## src/rtl/dec_pkg.sv

```systemverilog
// Shared types and helpers for the registered 3-to-8 decoder.
package dec_pkg;

   localparam int DEC_IN_W  = 3;
   localparam int DEC_OUT_W = 8;

   typedef logic [DEC_IN_W-1:0]  dec_sel_t;
   typedef logic [DEC_OUT_W-1:0] dec_onehot_t;

   // Decode value with nothing asserted, before polarity is applied.
   localparam dec_onehot_t DEC_NONE = 8'h00;

   // Map an active-high decode onto the requested output polarity.
   function automatic dec_onehot_t apply_polarity(input dec_onehot_t d,
                                                  input logic        active_low);
      dec_onehot_t r;
      if (active_low) begin
         r = ~d;
      end else begin
         r = d;
      end
      return r;
   endfunction

endpackage : dec_pkg

```

## src/rtl/dec3to8_core.sv

```systemverilog
// Purely combinational 3-to-8 one-hot decode with enable; no clock, no polarity.
module dec3to8_core
   import dec_pkg::*;
(
   input  dec_sel_t    a,
   input  logic        en,
   output dec_onehot_t d
);

   dec_onehot_t d_s;

   // Select the single asserted bit at position a, or nothing when disabled.
   always_comb begin
      d_s = DEC_NONE;
      if (en) begin
         case (a)
            3'd0:    d_s = 8'h01;
            3'd1:    d_s = 8'h02;
            3'd2:    d_s = 8'h04;
            3'd3:    d_s = 8'h08;
            3'd4:    d_s = 8'h10;
            3'd5:    d_s = 8'h20;
            3'd6:    d_s = 8'h40;
            3'd7:    d_s = 8'h80;
            default: d_s = DEC_NONE;
         endcase
      end else begin
         d_s = DEC_NONE;
      end
   end

   assign d = d_s;

endmodule : dec3to8_core

```

## src/rtl/dec_3to8.sv

```systemverilog
// Registered 3-to-8 one-hot decoder with enable, selectable output polarity
// and a registered valid flag. Outputs come straight from flops.
module dec_3to8
   import dec_pkg::*;
#(
   parameter bit OUT_ACTIVE_LOW = 1'b0
)(
   input  logic        clk,
   input  logic        rst,
   input  logic [2:0]  a,
   input  logic        en,
   output logic [7:0]  s,
   output logic        s_valid
);

   // Idle level of the output bus in the configured polarity.
   localparam dec_onehot_t IDLE_PATTERN = apply_polarity(DEC_NONE, OUT_ACTIVE_LOW);

   dec_onehot_t d_s;
   dec_onehot_t d_pol_s;
   dec_onehot_t s_r;
   logic        s_valid_r;

   dec3to8_core u_core (
      .a  (a),
      .en (en),
      .d  (d_s)
   );

   assign d_pol_s = apply_polarity(d_s, OUT_ACTIVE_LOW);

   // Output register: reset forces idle and clears valid, otherwise load decode.
   always_ff @(posedge clk) begin
      if (rst) begin
         s_r       <= IDLE_PATTERN;
         s_valid_r <= 1'b0;
      end else begin
         s_r       <= d_pol_s;
         s_valid_r <= en;
      end
   end

   assign s       = s_r;
   assign s_valid = s_valid_r;

endmodule : dec_3to8

```

## config.mk

```make
export PLATFORM = ihp-sg13g2
export DESIGN_NAME = dec_3to8
export DESIGN_NICKNAME = d
export VERILOG_FILES = /design/src/rtl/dec_pkg.sv /design/src/rtl/dec3to8_core.sv /design/src/rtl/dec_3to8.sv
export SDC_FILE = /design/constraint.sdc
export NUM_CORES = 1
export LEC_CHECK = 0
export BUFFER_PORTS_ARGS = -buffer_cell sg13g2_buf_2
export CAP_MARGIN = 40
export CORE_AREA = 25 25 88 91
export CTS_BUF_LIST = sg13g2_buf_8
export DETAILED_ROUTE_END_ITERATION = 16
export DIE_AREA = 0 0 113 116
export HOLD_SLACK_MARGIN = 0.1
export PLACE_DENSITY = 0.38
export SYNTH_ARGS = -nofsm -noshare
export SYNTH_HDL_FRONTEND = slang
export SYNTH_HIERARCHICAL = 1
export SYNTH_SLANG_ARGS = --single-unit
```

## constraint.sdc

```tcl
create_clock -name clk -period 1 [get_ports clk]
set_clock_uncertainty 0.05 [all_clocks]
set_input_delay 0.2 -clock clk [delete_from_list [all_inputs] [get_ports clk]]
set_output_delay 0.2 -clock clk [all_outputs]
set_load 0.05 [all_outputs]
```

**Word-level counts from Yosys, hierarchy flattened**

Memory sizes are Yosys's and may differ from the RTL's. A register that Yosys moved wholly into a read port is not among the register bits.
Cells that the tools add are included.

- Reductions and logical operators: 1
- Bitwise operators: 1

Operator list:

| cell | number |
|---|---|
| OR reduction 2 bit | 1 |
| NOT 1 bit | 1 |

- Memories kept: 1
- Register bits: 1
- Word-level logic and storage cells: 4
- ROM bits: 64
- Input bits: 6

Memory list:

| name | depth | width | rd ports | clocked after Yosys merged registers in | write ports | RTL line | text |
|---|---|---|---|---|---|---|---|
| (no name shown) | 8 | 8 | 1 | 1 | 0 | dec3to8_core.sv:16 | `case (a)` |

**Depth between registers and ports, before layout**

Gate-level depths: netlist of run 1.

- Depth in word-level cells: 2
- Gate-level depth with buffers: 3

**Cells and area by module**

Netlist of run 1, hierarchy kept.

By module, submodules not included:

| module | cells an instance | area an instance (um^2) | times used |
|---|---|---|---|
| dec_3to8 | 19 | 529.8 | 1 |
| dec3to8_core | 13 | 119.8 | 1 |

**Worst setup path before layout of run 1**

OpenSTA, ideal clock, no wires.

- Kind: input-to-reg
- From: input port a[2]
- To: register s_r[0] (netlist: s[0])
- Setup time: 119 ps
- Stages: 3
- Path buffers: 0
- Arrival: 460 ps
- Path slack: 371 ps
- Path through: nand2b_2 -> nor3_2 -> nor2b_1

RTL lines:

| what | RTL line | text |
|---|---|---|
| start, declared | dec_3to8.sv:10 | `input logic [2:0] a,` |
| end, declared | dec_3to8.sv:21 | `dec_onehot_t s_r;` |

**Worst setup path after layout of run 1**

- From: register s_r[7] (netlist: s[7])
- To: output port s[7]

RTL lines:

| what | RTL line | text |
|---|---|---|
| end, declared | dec_3to8.sv:12 | `output logic [7:0] s,` |

No word-level cell between the ends.

==> results.toml, run 1 <==
[outcome]
status = "finished, final reports clean"

[flow_run]
maxCapViolCount = 0

[sta]
rsz0062_at_grt = "no"
drv_fanout = 0
max_freq_mhz = 1470
max_slew.worst_pin.slew_ns = 0.119
fin_crit_sh_pct = 67.9
maxSlewViolCount = 0
fin_setup_tns_ns = 0
hold_viol_final = 0
holdWs_ns = 0.156
setup_viol = 0
min_period_ns = 0.679
maxSlewHeadroom_pct = 95.2

[clock_network]
clk_path_buf_depth = 2
ctsRootBufferMaster = "buf_8"
htree_num_levels = 1
post-cts-setup-buffers = 0
cts-resized-gates = 0
cts_sinks = 9
holdBufCountCts = 0
clk_pin_slew_ns = 0.02
cts_tree = "done"
cts_buffers = 3

[placed_design]
dp_hpwl_microns = 1020
routabilityCongestion = 0.490
dp_cells = 55
dpl-instance-area_sq_um = 842
port_buffers = 14

[logic_synthesis]
yosysSeqAreaShare_pct = 67.9
yosys_warnings = 4
synthCells = 32
syn_area_per_cell_sq_um = 20.3
yosysTopAreaCell = "dfrbpq_1"
ys_types = 10
synth_top_area_share_pct = 67.9
synth.cell_area_sq_um = 650
ys_ff_latch = 9
synth.area.top_cells = "dfrbpq_1 (68%), nor2b_1 (13%), nor2_1 (6.7%)"

[route]
vias = 242
drtIter0Drc = 14
drt_wl_total_microns = 1170
drc = 0
metal3_length_microns = 519
metal4_length_microns = 0
wl_metal2_microns = 648
dr.pass1.iters = 3
ant_nets = 0
wl_per_cell_microns = 19.8
vias_per_cell = 4.10

[power]
p_leak_uw = 0.195
vdd.ir_drop.worst_uv = 2690
powerDensity_mw_per_mm2 = 938

[global_route]
grt-ovfl-total = 0
grt_usage_pct = 1.42
antenna_found_initial = 0
grt_pass1_wl_microns = 1860
grt_pass1_vias = 283
grt_max_degree = 8

[final_layout]
antenna_cells = 0
fillers = 295
final_cell_mix = "buf_2 (14), nor2b_1 (9), dfrbpq_1 (9), tiehi (9), nor2_1 (6)"
layout-drive-gt1-share_pct = 33.9
final_util_pct = 22.9
final_common_cell = "buf_2"
area_delta_synth_final_pct = 41.3
final_cell_count_no_fill = 59
nNetsFinal = 66
finalInstanceArea_sq_um = 918

[floorplanning]
die-area_sq_mm = 0.0131
io_pins = 15
die_h_microns = 116
coreArea_sq_mm = 0.00401
initial_core_util_pct = 16.2
tapCellCount = 0
rows = 17
die_w_microns = 113

[critical_path]
worstSetupStartpointType = "register"
max_stage_delay_ns = 0.17
critPathMaxFanout = 1
crit_type = "reg2out"
crit_arrival_ns = 0.43
crit_path_top_delay_cell = "dfrbpq_1"
cp_cell_sequence = "buf_2"
critPathBufInv = 1
cp-end-kind = "primary output"
required_ns = 0.75
cpLargestDelayFamily = "flip-flops"

[worst_hold_path]
hold_path.class = "in2reg"
==> metal layers <==
metal,vias up,global-route usage (%),share of wire [%]
Metal3,0,2.27,44
Metal5,-,0,0
Metal4,0,0,0
Metal2,91,3.55,56
Metal1,151,-,-
==> state kept, by name, summed over array words and instances, names as in the netlist <==
register and flops:
s 8, s_valid 1
==> worst paths after layout <==
check / from / to / slack (ns) / cells after the start
max: s[7]$_SDFF_PP0_ / s[7] / 0.32 / 1
min: rst / s_valid$_SDFF_PP0_ / 0.16 / 2
==> stage by stage <==
stage | power (uW) | worst slack (ns)
finish | 861 | 0.321
global route | 892 | 0.288
CTS | 871 | 0.307
detailed placement | 551 | 0.254
global placement | 551 | 0.249
floorplan | 529 | 0.371
==> synthesized netlist by cell type, drive strengths merged <==
library cell  n
nor2b         9
nor3          2
nand2b        3
nand2         2
tiehi         1
dfrbpq        9
nor2          6
==> area by class of cell <==
cell class                 count  area (sq um)  area share [%]
clock buffer                   3          70.8            7.71
clock inverter                 1          5.44           0.593
multi-input combinational     22           201            21.9
sequential                     9           441            48.0
tie                            9          65.3            7.11
timing repair buffer          15           134            14.6
==> where the power goes <==
part	switching [uW]	internal, uW	total [uW]
Clock	91.1	223	315
Sequential	0.915	496	497
Combinational	30.8	18.3	49.1
Total	123	738	861
==> cell families after synthesis <==
group / after synthesis / share of synthesized area (%)
and+or+nand+nor: 22 / 31.0
DFF: 9 / 67.9
other: 1 / 1.12
No activity file was read; power rests on OpenSTA's default activity.
==> run 2: changes to the inputs <==
clock period = 0.8 ns   (was 1 ns; I/O delays follow)
==> run 2 against run 1 <==
Net effect: routed wire length is 2.1% higher; first-iteration DRC count is 14% lower; clock-buffer cell count stayed put; final cell count stayed put; power is 25% higher; via count is 3.3% higher; sequential share of layout area stayed put; sequential power is 25% higher; die area stayed put; clock power is 25% higher.
==> results.toml, run 2 (same netlist as run 1, synthesis figures left out) <==
[final_layout]
layout-drive-gt1-share_pct = 33.9
area_delta_synth_final_pct = 41.3
final_common_cell = "buf_2"
antenna_cells = 0
nNetsFinal = 66
fillers = 293
regArea_sq_um = 441
largest_register_ffs = 8
final_cell_mix = "buf_2 (14), nor2b_1 (9), dfrbpq_1 (9), tiehi (9), nor2_1 (6)"
multi_input_area_sq_um = 201

[critical_path]
cpLargestDelayFamily = "flip-flops"
cp_cell_sequence = "buf_2"
worstSetupStartpointType = "register"
max_stage_delay_ns = 0.17
crit_path_top_delay_cell = "dfrbpq_1"
cp-end-kind = "primary output"
critPathMaxFanout = 1
crit_arrival_ns = 0.44
crit_type = "reg2out"
worstSetupPathDepth = 1
required_ns = 0.59
critPathBufInv = 1

[clock_network]
ctsRootBufferMaster = "buf_8"
cts_tree = "done"
htree_num_levels = 1
cts-resized-gates = 0
clk_pin_slew_ns = 0.02
post-cts-setup-buffers = 0
clk_path_buf_depth = 2
holdBufCountCts = 0
cts_sinks = 9
cts_buffers = 3

[power]
totalPowerFinal_uw = 1080
powerDensity_mw_per_mm2 = 1170
vdd.ir_drop.worst_uv = 4010
p_leak_uw = 0.196

[floorplanning]
initial_core_util_pct = 16.2
coreArea_sq_mm = 0.00401
rows = 17
die_h_microns = 116
io_pins = 15
tapCellCount = 0
die-area_sq_mm = 0.0131
die_w_microns = 113

[sta]
max_freq_mhz = 1550
fin_setup_tns_ns = 0
maxSlewHeadroom_pct = 95.4
setup_viol = 0
fin_crit_sh_pct = 80.6
drv_fanout = 0
maxSlewViolCount = 0
hold_viol_final = 0
max_slew.worst_pin.slew_ns = 0.116
min_period_ns = 0.645
rsz0062_at_grt = "no"

[route]
drc = 0
drtIter0Drc = 12
drt_wl_total_microns = 1190
wl_per_cell_microns = 20.2
vias_per_cell = 4.24
vias = 250
ant_nets = 0
dr.pass1.iters = 2

[flow_run]
maxCapViolCount = 0

[worst_hold_path]
hold_path.class = "in2reg"
hold_depth = 2

[global_route]
grt_pass1_wl_microns = 1950
grt_max_degree = 6
grt_usage_pct = 1.52
antenna_found_initial = 0
grt-ovfl-total = 0
grt_pass1_vias = 290

[placed_design]
port_buffers = 14
routabilityCongestion = 0.490
dp_hpwl_microns = 1020

[outcome]
status = "finished, final reports clean"
run 2: cell counts in the layout (fill, tap and decap cells not counted):
No cell type changed its count.
run 2: layer usage:
metal   global-route usage, %  part of all wire [%]  vias to the layer above  routed length [microns]
Metal5                      0                     0                        -                        0
Metal4                      0                     0                        0                        0
Metal3                   2.41                    45                        0                      534
Metal2                   3.80                    55                       98                      657
Metal1                      -                     -                      152                        -
run 2: cell type report:
cell class,instances,area share [%]
Sequential cell,9,48.0
Tie cell,9,7.11
Timing Repair Buffer,15,14.6
Multi-Input combinational cell,22,21.9
Clock buffer,3,7.71
Clock inverter,1,0.593
run 2: where the power goes:
| group | switching (uW) | total [uW] | internal (uW) |
|---|---|---|---|
| clock network | 114 | 393 | 279 |
| registers | 1.21 | 621 | 620 |
| logic | 38.9 | 61.8 | 22.8 |
| total | 154 | 1080 | 922 |
run 2: stage by stage:
stage	worst slack, ns	hold slack [ns]	std cells	util (%)	cell area (sq um)
floorplan	0.211	0.163	40	-	708
global placement	0.0894	0.270	55	21.0	842
detailed placement	0.0898	0.269	55	21.0	842
CTS	0.133	0.137	59	22.9	918
global route	0.115	0.154	59	22.9	918
finish	0.155	0.135	59	22.9	918
run 2: path summary, 6_finish.rpt:
kind | from | to | slack (ns)
hold / removal | rst | s[0]$_SDFF_PP0_ | 0.14
setup / recovery | s[4]$_SDFF_PP0_ | s[4] | 0.15
